[src/rtl/ela_frame_check.sv]
`default_nettype none
// ============================================================================
// Module      : ela_frame_check
// Description : Compares a deinterlaced result frame against a golden frame
//               and accumulates error statistics. One pixel per cycle is read
//               from both memories at a shared address. Each pixel is
//               compared one cycle after its address is issued.
//
// Ports
//   clk             : clock, all logic on the rising edge
//   rst             : synchronous active-high reset
//   start           : one-cycle scan request (ignored while scanning)
//   mem_addr        : pixel address shared by the result and golden memories
//   mem_ren         : read enable for both memories
//   res_rd          : result-memory data, valid one cycle after its address
//   gold_rd         : golden-memory data, valid one cycle after its address
//   busy            : scan in progress
//   done            : scan complete, held until the next start or rst
//   sad             : sum of absolute differences
//   err_cnt         : number of pixels whose difference exceeds TOL
//   max_diff        : largest absolute difference seen
//   first_err_addr  : address of the first pixel counted as an error
//   first_err_valid : first_err_addr holds a captured address
//   pass            : done and no errors
//
// Revision    : 1.0 - initial release
// ============================================================================
module ela_frame_check #(
    parameter int TOL  = 0,
    parameter int NPIX = 8192
) (
    input  logic        clk,
    input  logic        rst,
    input  logic        start,
    output logic [12:0] mem_addr,
    output logic        mem_ren,
    input  logic [7:0]  res_rd,
    input  logic [7:0]  gold_rd,
    output logic        busy,
    output logic        done,
    output logic [20:0] sad,
    output logic [13:0] err_cnt,
    output logic [7:0]  max_diff,
    output logic [12:0] first_err_addr,
    output logic        first_err_valid,
    output logic        pass
);

    localparam logic [1:0]  c_idle  = 2'd0;
    localparam logic [1:0]  c_read  = 2'd1;
    localparam logic [1:0]  c_drain = 2'd2;
    localparam logic [1:0]  c_done  = 2'd3;

    localparam logic [7:0]  c_tol   = TOL[7:0];
    localparam logic [12:0] c_last  = 13'(NPIX - 1);

    logic [1:0]  r_state;
    // Valid flag and address travelling alongside the one-cycle memory latency
    logic        r_pix_vld;
    logic [12:0] r_pix_addr;

    logic [7:0]  w_diff;
    logic        w_is_err;
    logic [20:0] w_sad_nxt;
    logic [13:0] w_err_nxt;
    logic [7:0]  w_max_nxt;

    always_comb begin
        w_diff    = (res_rd >= gold_rd) ? (res_rd - gold_rd) : (gold_rd - res_rd);
        w_is_err  = 1'b0;
        w_sad_nxt = sad;
        w_err_nxt = err_cnt;
        w_max_nxt = max_diff;
        if (r_pix_vld) begin
            w_is_err  = (w_diff > c_tol);
            w_sad_nxt = sad + {13'd0, w_diff};
            w_err_nxt = err_cnt + {13'd0, w_is_err};
            if (w_diff > max_diff) begin
                w_max_nxt = w_diff;
            end
        end
    end

    always_ff @(posedge clk) begin
        if (rst) begin
            r_state         <= c_idle;
            r_pix_vld       <= 1'b0;
            r_pix_addr      <= 13'd0;
            mem_addr        <= 13'd0;
            mem_ren         <= 1'b0;
            busy            <= 1'b0;
            done            <= 1'b0;
            pass            <= 1'b0;
            sad             <= 21'd0;
            err_cnt         <= 14'd0;
            max_diff        <= 8'd0;
            first_err_addr  <= 13'd0;
            first_err_valid <= 1'b0;
        end else begin
            r_pix_vld  <= mem_ren;
            r_pix_addr <= mem_addr;

            sad      <= w_sad_nxt;
            err_cnt  <= w_err_nxt;
            max_diff <= w_max_nxt;
            if (w_is_err && !first_err_valid) begin
                first_err_addr  <= r_pix_addr;
                first_err_valid <= 1'b1;
            end

            case (r_state)
                c_idle, c_done: begin
                    if (start) begin
                        // Later assignments override the (idle) accumulate path
                        r_state         <= c_read;
                        mem_addr        <= 13'd0;
                        mem_ren         <= 1'b1;
                        busy            <= 1'b1;
                        done            <= 1'b0;
                        pass            <= 1'b0;
                        sad             <= 21'd0;
                        err_cnt         <= 14'd0;
                        max_diff        <= 8'd0;
                        first_err_addr  <= 13'd0;
                        first_err_valid <= 1'b0;
                    end
                end
                c_read: begin
                    if (mem_addr == c_last) begin
                        r_state <= c_drain;
                        mem_ren <= 1'b0;
                    end else begin
                        mem_addr <= mem_addr + 13'd1;
                    end
                end
                c_drain: begin
                    // Last pixel is accumulated on this edge, so pass uses the
                    // post-accumulation error count.
                    r_state <= c_done;
                    busy    <= 1'b0;
                    done    <= 1'b1;
                    pass    <= (w_err_nxt == 14'd0);
                end
                default: begin
                    r_state <= c_idle;
                end
            endcase
        end
    end

endmodule
`default_nettype wire

[config.mk]
export PLATFORM = ihp-sg13g2
export DESIGN_NAME = ela_frame_check
export DESIGN_NICKNAME = d
export VERILOG_FILES = /design/src/rtl/ela_frame_check.sv
export SDC_FILE = /design/constraint.sdc
export NUM_CORES = 1
export LEC_CHECK = 0
export CAP_MARGIN = 30
export CORE_MARGIN = 25
export CORE_UTILIZATION = 67
export DETAILED_ROUTE_END_ITERATION = 7
export DONT_BUFFER_PORTS = 1
export PLACE_DENSITY = 0.95
export SYNTH_ARGS = -nofsm -noshare
export SYNTH_HDL_FRONTEND = slang
export SYNTH_SLANG_ARGS = --single-unit
[constraint.sdc]
create_clock -name clk -period 6 [get_ports clk]
set_clock_uncertainty 0.15 [all_clocks]
set_input_delay 1.2 -clock clk [delete_from_list [all_inputs] [get_ports clk]]
set_output_delay 1.2 -clock clk [all_outputs]
set_load 0.02 [all_outputs]
[ihp-sg13g2_excerpts/config.mk]
# Excerpt of ihp-sg13g2/config.mk
# A value set with ?= is a default, which the design's own settings replace.
export DONT_USE_CELLS += \
sg13g2_lgcp_1 \
sg13g2_sighold \
sg13g2_slgcp_1 \
sg13g2_dfrbp_2
export IO_PLACER_V ?= Metal2
export IO_PLACER_H ?= Metal3
export CORE_MARGIN ?= 17.5
export PLACE_DENSITY ?= 0.65
export MIN_ROUTING_LAYER    ?= Metal2
export MAX_ROUTING_LAYER    ?= Metal5
[ihp-sg13g2_excerpts/tech.lef]
# Excerpt of ihp-sg13g2/lef/sg13g2_tech.lef
LAYER Metal2
  TYPE ROUTING ;
  DIRECTION VERTICAL ;
  PITCH 0.48 ;
  WIDTH 0.20 ;
END Metal2
LAYER Metal3
  TYPE ROUTING ;
  DIRECTION HORIZONTAL ;
  PITCH 0.42 ;
  WIDTH 0.20 ;
END Metal3
LAYER Metal4
  TYPE ROUTING ;
  DIRECTION VERTICAL ;
  PITCH 0.48 ;
  WIDTH 0.20 ;
END Metal4
LAYER Metal5
  TYPE ROUTING ;
  DIRECTION HORIZONTAL ;
  PITCH 0.42 ;
  WIDTH 0.20 ;
END Metal5
# Excerpt of ihp-sg13g2/lef/sg13g2_stdcell.lef
SITE CoreSite
  CLASS CORE ;
  SIZE 0.48 BY 3.78 ;
END CoreSite
[ihp-sg13g2_excerpts/setRC.tcl]
# Excerpt of ihp-sg13g2/setRC.tcl
# Resistance in kohm and capacitance in pF, per um of wire. Final timing uses extracted values instead.
set_layer_rc -layer Metal2 -resistance 2.53519E-03 -capacitance 1.69121E-04
set_layer_rc -layer Metal3 -resistance 1.54329E-03 -capacitance 1.82832E-04
set_layer_rc -layer Metal4 -resistance 6.31424E-04 -capacitance 1.66454E-04
set_layer_rc -layer Metal5 -resistance 6.84051E-04 -capacitance 8.57431E-05
set_wire_rc -signal -resistance 2.07259E-03 -capacitance 1.73072E-04
set_wire_rc -clock -resistance 2.48603E-03 -capacitance 1.44812E-04
[ihp-sg13g2_excerpts/cells.lib]
/* Parts of the Liberty data used for synthesis and timing (excerpt, values as in the source). It
   holds, for a selection of cell families, the type with the most total area after synthesis (run
   1). It also covers part of the worst setup path after layout (run 1). Some of that path's arcs
   have their delay table, in full. The other tables are samples, cut to their first index points.
   Other cells, attributes and tables are omitted. */
/* ihp-sg13g2/lib/sg13g2_stdcell_typ_1p20V_25C.lib */
library (sg13g2_stdcell_typ_1p20V_25C) {
  delay_model : table_lookup;
  capacitive_load_unit (1,pf);
  leakage_power_unit : "1pW";
  time_unit : "1ns";
  voltage_unit : "1V";
  nom_temperature : 25;
  nom_voltage : 1.2;
  operating_conditions (sg13g2_stdcell_typ_1p20V_25C) {
    process : 1;
    temperature : 25;
    voltage : 1.2;
  }
  lu_table_template (TIMING_DELAY_7x7ds1) {
    variable_1 : input_net_transition;
    variable_2 : total_output_net_capacitance;
  }
  power_lut_template (passive_POWER_7x1ds1) {
    variable_1 : input_transition_time;
  }
  cell (sg13g2_a21oi_1) {
    area : 9.072;
    cell_leakage_power : 114.477;
    pin (Y) {
      direction : "output";
      function : "!((A1*A2)+B1)";
    }
    pin (A1) {
      direction : "input";
      capacitance : 0.00301392;
    }
    pin (A2) {
      direction : "input";
      capacitance : 0.00304949;
    }
    pin (B1) {
      direction : "input";
      capacitance : 0.00287829;
    }
  }
  cell (sg13g2_dfrbpq_1) {
    area : 48.9888;
    cell_leakage_power : 510.516;
    pin (Q) {
      direction : "output";
      function : "IQ";
    }
    pin (CLK) {
      direction : "input";
      capacitance : 0.00276968;
      internal_power () {
        rise_power (passive_POWER_7x1ds1) {
          index_1 ("0.0186, 0.0966");
          values ( \
            "0.0110468, 0.0106605" \
          );
        }
      }
    }
    pin (D) {
      direction : "input";
      capacitance : 0.00141962;
    }
    pin (RESET_B) {
      direction : "input";
      capacitance : 0.00508666;
    }
    ff (IQ,IQN) {
      clear : "RESET_B'";
      clocked_on : "CLK";
      next_state : "D";
    }
  }
  cell (sg13g2_nor2_1) {
    area : 7.2576;
    cell_leakage_power : 82.9235;
    pin (Y) {
      direction : "output";
      function : "!(A+B)";
    }
    pin (A) {
      direction : "input";
      capacitance : 0.00304068;
    }
    pin (B) {
      direction : "input";
      capacitance : 0.00291906;
    }
  }
  cell (sg13g2_or3_1) {
    area : 12.7008;
    pin (X) {
      direction : "output";
      function : "(A+B+C)";
      timing () {
        related_pin : "B";
        timing_sense : positive_unate;
        timing_type : combinational;
        cell_fall (TIMING_DELAY_7x7ds1) {
          index_1 ("0.0186, 0.0966, 0.174, 0.3294, 0.6408, 1.263, 2.5074");
          index_2 ("0.001, 0.0234, 0.039, 0.0648, 0.108, 0.18, 0.3");
          values ( \
            "0.128107, 0.203094, 0.240933, 0.300179, 0.396809, 0.556906, 0.823261", \
            "0.156272, 0.231527, 0.269774, 0.328907, 0.425563, 0.585704, 0.852069", \
            "0.177169, 0.254006, 0.292505, 0.351961, 0.448708, 0.608977, 0.87564", \
            "0.209146, 0.28931, 0.328312, 0.388304, 0.485781, 0.645965, 0.91237", \
            "0.253286, 0.340232, 0.380473, 0.440705, 0.538595, 0.699444, 0.966367", \
            "0.31122, 0.411361, 0.453286, 0.516435, 0.613602, 0.774322, 1.04102", \
            "0.38955, 0.50993, 0.557556, 0.623937, 0.725409, 0.886033, 1.15326" \
          );
        }
      }
    }
    pin (A) {
      direction : "input";
      capacitance : 0.00259423;
    }
    pin (B) {
      direction : "input";
      capacitance : 0.00252763;
    }
    pin (C) {
      direction : "input";
      capacitance : 0.00240308;
    }
  }
  cell (sg13g2_xnor2_1) {
    area : 14.5152;
    pin (Y) {
      direction : "output";
      function : "!(A^B)";
      timing () {
        related_pin : "B";
        timing_sense : non_unate;
        timing_type : combinational;
        cell_rise (TIMING_DELAY_7x7ds1) {
          index_1 ("0.0186, 0.0966, 0.174, 0.3294, 0.6408, 1.263, 2.5074");
          index_2 ("0.001, 0.0234, 0.039, 0.0648, 0.108, 0.18, 0.3");
          values ( \
            "0.04714, 0.18021, 0.270233, 0.418857, 0.667403, 1.08137, 1.77114", \
            "0.0754391, 0.216223, 0.306536, 0.455278, 0.70431, 1.11826, 1.80917", \
            "0.0931871, 0.250497, 0.341779, 0.490536, 0.739384, 1.15429, 1.84316", \
            "0.117208, 0.310498, 0.410206, 0.56315, 0.812356, 1.22616, 1.91621", \
            "0.149833, 0.402467, 0.524303, 0.697577, 0.959387, 1.37655, 2.06584", \
            "0.191337, 0.52849, 0.685582, 0.903255, 1.20989, 1.66133, 2.36013", \
            "0.243792, 0.692733, 0.905899, 1.19166, 1.58563, 2.13011, 2.91259" \
          );
        }
      }
    }
    pin (A) {
      direction : "input";
      capacitance : 0.00562179;
    }
    pin (B) {
      direction : "input";
      capacitance : 0.00508831;
    }
  }
}
# The excerpt's cells in the synthesized netlist (run 1)
synth_cells_by_type:
  columns: ["cell_type", "n", "area_um2"]
  rows:
  - ["dfrbpq_1", 90, 4409.0]
  - ["a21oi_1", 60, 544.3]
  - ["nor2_1", 71, 515.3]
  - ["xnor2_1", 22, 319.3]
  - ["or3_1", 15, 190.5]
  - ["other types (31)", 373, 3630.0]
  - ["total", 631, 9608.5]

# Worst setup path after layout (run 1), arc by arc
# With extracted wires. A load is pins plus wire; the timer also models wire resistance, so a delay can differ from the table's value at that load.
layout_path_start:
  path_kind: "input to register"
  port_arrival_ns: 1.2000
layout_path_arcs:
  columns: ["cell_type", "pins", "edges", "input_wire_delay_ns", "input_slew_ns", "fanout", "output_load_pF", "cell_delay_ns"]
  rows:
  - ["nand2b_1", "A_N -> Y", "fall -> fall", 0.0002, 0.0003, 5, 0.0197, 0.1348]
  - ["o21ai_1", "A2 -> Y", "fall -> rise", 0.0003, 0.1224, 1, 0.0039, 0.1166]
  - ["a22oi_1", "B2 -> Y", "rise -> fall", 0.0000, 0.0883, 4, 0.0179, 0.1390]
  - ["o21ai_1", "A2 -> Y", "fall -> rise", 0.0003, 0.1299, 7, 0.0293, 0.3076]
  - ["buf_1", "A -> X", "rise -> rise", 0.0002, 0.3142, 8, 0.0459, 0.2616]
  - ["mux2_1", "S -> X", "rise -> fall", 0.0006, 0.1925, 1, 0.0062, 0.2123]
  - ["xnor2_1", "B -> Y", "fall -> rise", 0.0001, 0.0459, 7, 0.0362, 0.2666]
  - ["nor2_2", "A -> Y", "rise -> fall", 0.0006, 0.3194, 3, 0.0133, 0.1232]
  - ["nor4_2", "C -> Y", "fall -> rise", 0.0001, 0.0832, 4, 0.0209, 0.2312]
  - ["nor3_2", "A -> Y", "rise -> fall", 0.0002, 0.2290, 4, 0.0160, 0.1163]
  - ["o21ai_1", "A1 -> Y", "fall -> rise", 0.0001, 0.0761, 2, 0.0088, 0.1436]
  - ["a22oi_1", "B1 -> Y", "rise -> fall", 0.0001, 0.1264, 7, 0.0256, 0.1912]
  - ["buf_1", "A -> X", "fall -> fall", 0.0002, 0.1793, 7, 0.0290, 0.1767]
  - ["buf_1", "A -> X", "fall -> fall", 0.0006, 0.0969, 8, 0.0307, 0.1584]
  - ["or3_1", "B -> X", "fall -> fall", 0.0002, 0.1010, 1, 0.0087, 0.1833]
  - ["a21oi_2", "A2 -> Y", "fall -> rise", 0.0001, 0.0504, 1, 0.0044, 0.0725]
layout_capture:
  arrival_time_ns: 4.0392
  t_required_ns: 6.0551
  path_slack_ns: 2.0159

==> results.py, run 1 <==
metrics = {
    "outcome": {
        "status": "finished with violations",
        "violations": "max-fanout violations",
    },
    "sta": {
        "min_period_over_period_pct": 66.4,
        "setup_viol": 0,
        "drv_slew": 0,
        "period_minus_slack_ps": 3980,
        "rsz0062_at_grt": "false",
        "slew_headroom_pct": 79.2,
        "worstMarginPinSlew_ps": 522,
        "tns_ps": 0,
        "layout_setup_ws_ps": 2020,
        "fmax_mhz": 251,
        "finalHoldViolCount": 0,
        "hold_ws_ps": 136,
        "drv_fanout": 1,
    },
    "layout": {
        "seq_area_sq_mm": 0.00441,
        "final_cell_area_sq_mm": 0.0104,
        "layout-drive-gt1-share_pct": 4.15,
        "finish.utilization_pct": 74.6,
        "area_delta_synth_final_pct": 8.31,
        "fillers": 599,
        "diodes": 0,
        "final_cells": 723,
        "final_nets": 738,
        "multi_input_area_sq_mm": 0.00457,
    },
    "die": {
        "initial_core_util_pct": 68.9,
        "die-area_sq_mm": 0.0288,
        "core_sq_mm": 0.0139,
        "die_h_um": 170,
        "ioPinCount": 93,
        "num_tap_cells": 0,
        "fp.dieW_um": 170,
        "rows": 31,
    },
    "worst_setup_path": {
        "path_delay_family": "compound AO/OA/AOI/OAI gates",
        "critPathSlowestCell": "o21ai_1",
        "critPathKind": "in2reg",
        "path_cells": "nand2b_1 -> o21ai_1 -> a22oi_1 -> o21ai_1 -> buf_1 -> mux2_1 -> xnor2_1 -> nor2_2 -> nor4_2 -> nor3_2 -> o21ai_1 -> a22oi_1 -> buf_1 -> buf_1 -> or3_1 -> a21oi_2",
        "start_kind": "primary input",
        "reg2reg_slack_ps": 3430,
        "worstSetupEndpointType": "flop",
        "critPathMaxStageDelay_ps": 310,
        "crit_fanout": 8,
        "arrival_ps": 4040,
        "cp.buffers_inverters": 3,
        "crit_required_ps": 6060,
    },
    "placement": {
        "pre_cts_slack_ps": 1760,
        "portBuffers": 0,
        "dpl.hpwl_um": 13800,
        "gp_congestion": 0.518,
        "placed_cells": 700,
        "placed_area_sq_mm": 0.00998,
    },
    "clocking": {
        "cts_root_buf": "buf_4",
        "numCtsBuffers": 17,
        "cts_buffer_depth": 2,
        "h-tree-depth": 4,
        "cts_tree": "built",
        "cts_resized": 0,
        "cts_setup_buffers": 0,
        "path_clk_slew_ps": 30,
        "hold_buffers": 0,
        "clock-sinks": 90,
        "clk_latency_ps": 340,
    },
    "min_path": {
        "hp-class": "reg2reg",
    },
    "logic_synthesis": {
        "synth_ff_type": "dfrbpq_1",
        "yosys.cell_types.count": 36,
        "syn_area_per_cell_sq_um": 15.2,
        "syn_inst": 631,
        "syn_area_sq_mm": 0.00961,
        "synth_most_common_cell": "dfrbpq_1",
        "synth_top_cell_area_share_pct": 45.9,
        "ys_warn_count": 1,
        "synth_common_cells": "dfrbpq_1, nor2_1, a21oi_1",
        "yosysSeqAreaShare_pct": 45.9,
        "synth_area_leaders": "dfrbpq_1, a21oi_1, nor2_1, o21ai_1, nand2_1",
        "yosysTopAreaCell": "dfrbpq_1",
        "synth_seq_cells": 90,
    },
    "global_route": {
        "track_usage_pct": 8.50,
        "grt_pass1_vias": 4260,
        "antenna_found_initial": 0,
        "grt_max_degree": 33,
        "gr-total-overflow": 0,
        "grt_pass1_wl_um": 28400,
    },
    "drt": {
        "wl_per_cell_um": 24.1,
        "drt-initial-drc-count": 321,
        "postRouteAntennaNets": 0,
        "highest_layer": "Metal5",
        "drt-vias-per-instance": 6.19,
        "dr_wl_metal3_um": 7050,
        "dr_wl_metal4_um": 882,
        "drcViolationCount": 0,
        "firstDrtPassIters": 4,
        "wl_um": 17500,
        "via_count": 4475,
        "drt-metal2-wl_um": 9520,
    },
    "power_and_ir_drop": {
        "ir_drop_mv": 1.88,
        "power_mw": 1.33,
        "p_leak_nw": 272,
        "power_density_mw_per_mm2": 128,
    },
    "flow_run": {
        "max_cap_violations": 0,
    },
}
[cells by family (layout without fill, tap and decap cells)]
logic type | count (synthesis) | in the layout | share of synthesized area, %
xor+xnor | 40 | 40 | 6.04
simple gates | 272 | 272 | 25.1
other cells | 1 | 90 | 0.0755
compound gates | 146 | 146 | 15.3
mux | 6 | 6 | 1.13
flops | 90 | 90 | 45.9
buf+inv | 76 | 79 | 6.44
[placed cells by master, fill, tap and decap left out, types with 8 or more instances in the layout]
cell and count:
xor2_1 18, a21oi_1 60, nor3_1 15, a21oi_2 8, nand2_1 56, nor2_1 71
and3_1 8, dfrbpq_1 90, and2_1 17, buf_8 16, inv_1 39, nand3_1 16
nor4_1 8, buf_1 23, xnor2_1 22, tiehi 90, a221oi_1 11, o21ai_1 47
a22oi_1 16, nor2b_1 26, or2_1 8, or3_1 15, nand2b_1 14
[worst reg2reg max path: stages, from the launching register on]
cell and delay [ps]:
dfrbpq_1 310, a21o_1 160, a22oi_1 70, and3_1 120, o21ai_1 240, a21oi_2 130, nor4_2 210, nor3_2 120
o21ai_1 140, a22oi_1 190, buf_1 180, buf_1 160, or3_1 180, a21oi_2 70
[sequential cells by signal (all words and copies together), names as in the netlist]
signal,cells
err_cnt,14
done,1
max_diff,8
r_pix_vld,1
first_err_valid,1
r_pix_addr,13
r_state,2
mem_addr,13
busy,1
first_err_addr,13
mem_ren,1
pass,1
sad,21
[worst paths after layout]
path / start / to / depth (start not counted)
max: gold_rd[2] / sad[18] / 16
min: r_pix_addr[12] / first_err_addr[12] / 2
max reg2reg: sad[0] / sad[18] / 13
min reg2reg: r_pix_addr[12] / first_err_addr[12] / 2
[routing by layer]
metal | GRT usage, % | vias to the layer above
Metal1 | - | 2305
Metal2 | 23.0 | 1989
Metal3 | 12.2 | 179
Metal4 | 0.0471 | 2
Metal5 | 0 | -
[area by class of cell]
cell class	count	area share (%)
clock buffers	17	3.77
clock inverters	6	0.314
inverters	33	1.73
multi-input cells	464	44.0
flip-flops and latches	90	42.4
tie cells	90	6.28
repair buffers	23	1.60
[power breakdown]
part           switching (mW)  internal [mW]
clock                   0.147          0.204
sequential             0.0149          0.827
combinational          0.0869         0.0480
(Power assumes the default switching activity.)
==> run 2, diff against run 1 <==
CORE_UTILIZATION = 63   (was 67)
PLACE_DENSITY = 0.9   (was 0.95)
clock period = 3.9 ns   (was 6 ns; I/O delays follow)
==> results.py, run 2 (synthesis results as in run 1) <==
metrics = {
    "outcome": {
        "status": "finished with violations",
        "violations": "max-fanout violations",
    },
    "die": {
        "die_h_um": 174,
        "initial_core_util_pct": 64.6,
        "rows": 32,
        "core_sq_mm": 0.0149,
        "fp.dieW_um": 174,
        "die-area_sq_mm": 0.0301,
        "num_tap_cells": 0,
        "ioPinCount": 93,
    },
    "clocking": {
        "cts_resized": 0,
        "clock-sinks": 90,
        "cts_setup_buffers": 0,
        "hold_buffers": 0,
        "path_clk_slew_ps": 30,
        "h-tree-depth": 4,
        "clk_latency_ps": 330,
        "cts_root_buf": "buf_4",
        "numCtsBuffers": 17,
        "cts_buffer_depth": 2,
        "cts_tree": "built",
    },
    "layout": {
        "final_nets": 743,
        "seq_area_sq_mm": 0.00441,
        "layout_common_cells": "dfrbpq_1, tiehi, nor2_1",
        "fillers": 686,
        "diodes": 0,
        "finish.utilization_pct": 70.3,
        "layout-drive-gt1-share_pct": 4.26,
        "regMostFlops": "sad",
        "largestRegisters": "sad (21), err_cnt (14)",
        "area_delta_synth_final_pct": 8.70,
        "largest_reg_flops": 21,
        "multi_input_area_sq_mm": 0.00457,
    },
    "drt": {
        "postRouteAntennaNets": 0,
        "drt-vias-per-instance": 6.18,
        "wl_um": 17400,
        "drt-initial-drc-count": 329,
        "drcViolationCount": 0,
        "firstDrtPassIters": 5,
        "wl_per_cell_um": 23.9,
        "via_count": 4499,
    },
    "sta": {
        "drv_slew": 0,
        "hold_ws_ps": 130,
        "fmax_mhz": 295,
        "tns_ps": 0,
        "setup_viol": 0,
        "rsz0062_at_grt": "false",
        "slew_headroom_pct": 83.2,
        "layout_setup_ws_ps": 509,
        "worstMarginPinSlew_ps": 421,
        "drv_fanout": 1,
        "finalHoldViolCount": 0,
        "min_period_over_period_pct": 87.0,
        "period_minus_slack_ps": 3390,
    },
    "power_and_ir_drop": {
        "p_comb_share_pct": 10.2,
        "power_mw": 2.04,
        "switchingPower_uw": 379,
        "internal_power_mw": 1.66,
        "power_density_mw_per_mm2": 195,
        "ir_drop_mv": 8.37,
        "sequentialPowerShare_pct": 63.4,
        "p_clk_share_pct": 26.4,
        "swShare_pct": 18.6,
        "p_leak_nw": 326,
    },
    "global_route": {
        "grt_pass1_vias": 4301,
        "grt_max_degree": 33,
        "track_usage_pct": 7.84,
        "gr-total-overflow": 0,
        "grt_pass1_wl_um": 28200,
        "antenna_found_initial": 0,
    },
    "min_path": {
        "hp-class": "reg2reg",
        "worstHoldEndpoint": "first_err_addr[6]",
        "holdPathStages": 2,
        "min-delay-start": "r_pix_addr[6]",
    },
    "worst_setup_path": {
        "critPathMaxStageDelay_ps": 390,
        "path_delay_family": "compound AO/OA/AOI/OAI gates",
        "cp.buffers_inverters": 1,
        "worstRegToRegCells": 12,
        "worstSetupEndpointType": "flop",
        "r2r-end": "sad[13]",
        "path_cells": "nand2b_1 -> o21ai_1 -> a22oi_1 -> o21ai_1 -> mux2_1 -> xnor2_1 -> nor2_1 -> nor4_2 -> nor3_2 -> o21ai_1 -> a22oi_1 -> buf_1 -> or3_1 -> a21oi_1",
        "r2r_start": "sad[0]",
        "arrival_ps": 3440,
        "crit_fanout": 8,
        "crit_top_cell": "o21ai_1",
        "start_kind": "primary input",
        "crit_required_ps": 3950,
        "critPathKind": "in2reg",
        "critPathSlowestCell": "o21ai_1",
        "reg2reg_slack_ps": 1460,
    },
    "placement": {
        "gp_congestion": 0.493,
        "dpl.hpwl_um": 14000,
        "pre_cts_slack_ps": 251,
        "portBuffers": 0,
    },
    "flow_run": {
        "max_cap_violations": 0,
    },
}
## run 2: layer usage
metal	up-vias	routed length, um	global-route usage [%]
Metal5	-	5	0
Metal4	2	623	0.0291
Metal3	134	7220	11.5
Metal2	2048	9580	20.9
Metal1	2315	-	-
## run 2: final cells by class
type	count	share of cell area, %
timing repair buffer	28	1.96
inverter	33	1.72
clock inverter	6	0.313
clock buffer	17	3.75
sequential	90	42.2
multi-input combinational	464	43.8
tie	90	6.25
## run 2: power groups by stage
stage / clock [mW] / sequential (mW) / combinational, mW
finish: 0.538 / 1.30 / 0.208
global placement: 0 / 1.31 / 0.195
floorplan: 0 / 1.30 / 0.183
CTS: 0.552 / 1.30 / 0.204
global route: 0.589 / 1.30 / 0.234
detailed placement: 0 / 1.31 / 0.203
## run 2: worst max-delay path by stage
| stage | startpoint | to | slack [ps] | cells past startpoint |
|---|---|---|---|---|
| floorplan | res_rd[4] | sad[16] | 850 | 16 |
| global placement | gold_rd[2] | sad[19] | 400 | 14 |
| detailed placement | gold_rd[6] | sad[13] | 250 | 14 |
| CTS | gold_rd[6] | sad[13] | 570 | 14 |
| global route | gold_rd[2] | sad[13] | 260 | 14 |
| finish | gold_rd[2] | sad[13] | 510 | 14 |
## run 2: worst reg2reg max path, stage delays in order (launching register included)
cell and delay [ps]:
dfrbpq_1 320, a21o_1 170, a22oi_1 60, and3_1 110, o21ai_1 220, a21oi_2 130
nor4_2 210, nor3_2 120, o21ai_1 160, a22oi_1 220, buf_1 200, or3_1 170
a21oi_1 90
## run 2: stage by stage
stage	instances	area, sq um
2_1_floorplan	720	10300
3_5_place_dp	705	10000
4_1_cts	728	10400
3_3_place_gp	705	10000
6_report	728	10400
5_1_grt	728	10400
==> run 3, diff against run 2 <==
clock period = 3.5 ns   (was 3.9 ns; I/O delays follow)
==> results.py, run 3 (synthesis results as in run 1) <==
metrics = {
    "outcome": {
        "status": "finished with violations",
        "violations": "max-fanout violations",
    },
    "clocking": {
        "clock-sinks": 90,
        "cts_root_buf": "buf_4",
        "cts_resized": 0,
        "clk_latency_ps": 330,
        "cts_tree": "built",
        "cts_buffer_depth": 2,
        "h-tree-depth": 4,
        "path_clk_slew_ps": 30,
        "numCtsBuffers": 17,
    },
    "drt": {
        "drt-vias-per-instance": 6.10,
        "drcViolationCount": 0,
        "highest_layer": "Metal4",
        "dr_wl_metal3_um": 7260,
        "firstDrtPassIters": 4,
        "postRouteAntennaNets": 0,
        "wl_per_cell_um": 24.0,
        "drt-initial-drc-count": 333,
        "wl_um": 17600,
        "via_count": 4459,
        "drt-metal2-wl_um": 9560,
        "dr_wl_metal4_um": 759,
    },
    "flow_run": {
        "max_cap_violations": 0,
    },
    "sta": {
        "period_minus_slack_ps": 3250,
        "rsz0062_at_grt": "false",
        "slew_headroom_pct": 86.7,
        "min_period_over_period_pct": 92.9,
        "worstMarginPinSlew_ps": 333,
        "tns_ps": 0,
        "setup_viol": 0,
        "drv_slew": 0,
        "finalHoldViolCount": 0,
        "drv_fanout": 1,
        "fmax_mhz": 308,
        "layout_setup_ws_ps": 248,
    },
    "worst_setup_path": {
        "worstSetupEndpointType": "flop",
        "critPathKind": "in2reg",
        "crit_fanout": 8,
        "crit_top_cell": "o21ai_1",
        "critPathMaxStageDelay_ps": 270,
        "path_cells": "nand2b_1 -> o21ai_1 -> a22oi_1 -> o21ai_1 -> buf_2 -> mux2_1 -> xnor2_1 -> nor2_1 -> nor4_2 -> nor3_2 -> o21ai_1 -> a22oi_1 -> buf_1 -> or3_1 -> a21oi_2",
        "critPathSlowestCell": "nor4_2",
        "start_kind": "primary input",
        "crit_required_ps": 3550,
        "arrival_ps": 3300,
    },
    "layout": {
        "layout-drive-gt1-share_pct": 4.65,
        "largestRegisters": "sad (21), err_cnt (14)",
        "diodes": 0,
        "regMostFlops": "sad",
        "largest_reg_flops": 21,
        "area_delta_synth_final_pct": 9.14,
        "final_nets": 746,
        "layout_common_cells": "dfrbpq_1, tiehi, nor2_1",
    },
    "die": {
        "die-area_sq_mm": 0.0301,
        "ioPinCount": 93,
        "initial_core_util_pct": 64.6,
        "num_tap_cells": 0,
        "rows": 32,
        "die_h_um": 174,
        "fp.dieW_um": 174,
        "core_sq_mm": 0.0149,
    },
    "power_and_ir_drop": {
        "power_density_mw_per_mm2": 218,
        "p_leak_nw": 317,
        "ir_drop_mv": 14.7,
    },
    "global_route": {
        "gr-total-overflow": 0,
        "track_usage_pct": 7.88,
        "antenna_found_initial": 0,
        "grt_max_degree": 33,
        "grt_pass1_wl_um": 28500,
        "grt_pass1_vias": 4312,
    },
    "placement": {
        "dpl.hpwl_um": 14000,
        "portBuffers": 0,
        "pre_cts_slack_ps": -22.8,
        "gp_congestion": 0.498,
    },
    "min_path": {
        "hp-class": "reg2reg",
    },
}
-- run 3: changes by cell type in the layout (fill, tap and decap cells not counted), sizes merged --
| cell | delta |
|---|---|
| buf | +3 |
-- run 3: critical path, delay by kind of cell --
kind	cells	cell delay (ps)
buf+inv	2	360
compound gates	6	930
simple gates	5	880
xor+xnor	1	240
mux	1	190
-- run 3: worst paths after layout --
kind,start,to,slack [ps],cells past startpoint
setup reg to reg,sad[0],sad[15],1080,12
hold / removal,r_pix_addr[4],first_err_addr[4],130,2
setup / recovery,gold_rd[2],sad[15],250,15
hold reg to reg,r_pix_addr[4],first_err_addr[4],130,2
-- run 3: layout make-up --
class | count | area [sq um]
tie | 90 | 653
timing repair buffer | 31 | 247
sequential | 90 | 4410
inverter | 33 | 180
clock buffer | 17 | 392
multi-input combinational | 464 | 4570
fill | 713 | 4380
clock inverter | 6 | 32.7
-- run 3: stage by stage --
stage	utilization (%)	total power [mW]	hold WS, ps	cells	cell area (sq um)
floorplan	-	1.65	113	720	10300
global placement	67.4	1.67	118	704	10000
detailed placement	67.4	1.69	122	704	10000
CTS	70.3	2.29	134	727	10400
global route	70.6	2.37	145	731	10500
finish	70.6	2.28	131	731	10500
-- run 3: where the power goes --
part | total (mW) | switching, mW | internal, mW
sequential | 1.44 | 0.0254 | 1.42
combinational | 0.244 | 0.153 | 0.0907
clock | 0.597 | 0.248 | 0.349
total | 2.28 | 0.427 | 1.86
-- run 3: per-layer routing --
| metal | up-vias | global-route usage (%) |
|---|---|---|
| Metal3 | 156 | 11.5 |
| Metal5 | - | 0 |
| Metal2 | 1987 | 20.8 |
| Metal1 | 2316 | - |
| Metal4 | 0 | 0.189 |
-- run 3: what timing repair did --
action	4_1_cts	5_1_grt
setup endpoints to repair	0	9
hold buffers	0	0
hold endpoints to repair	0	0
setup buffers	0	4
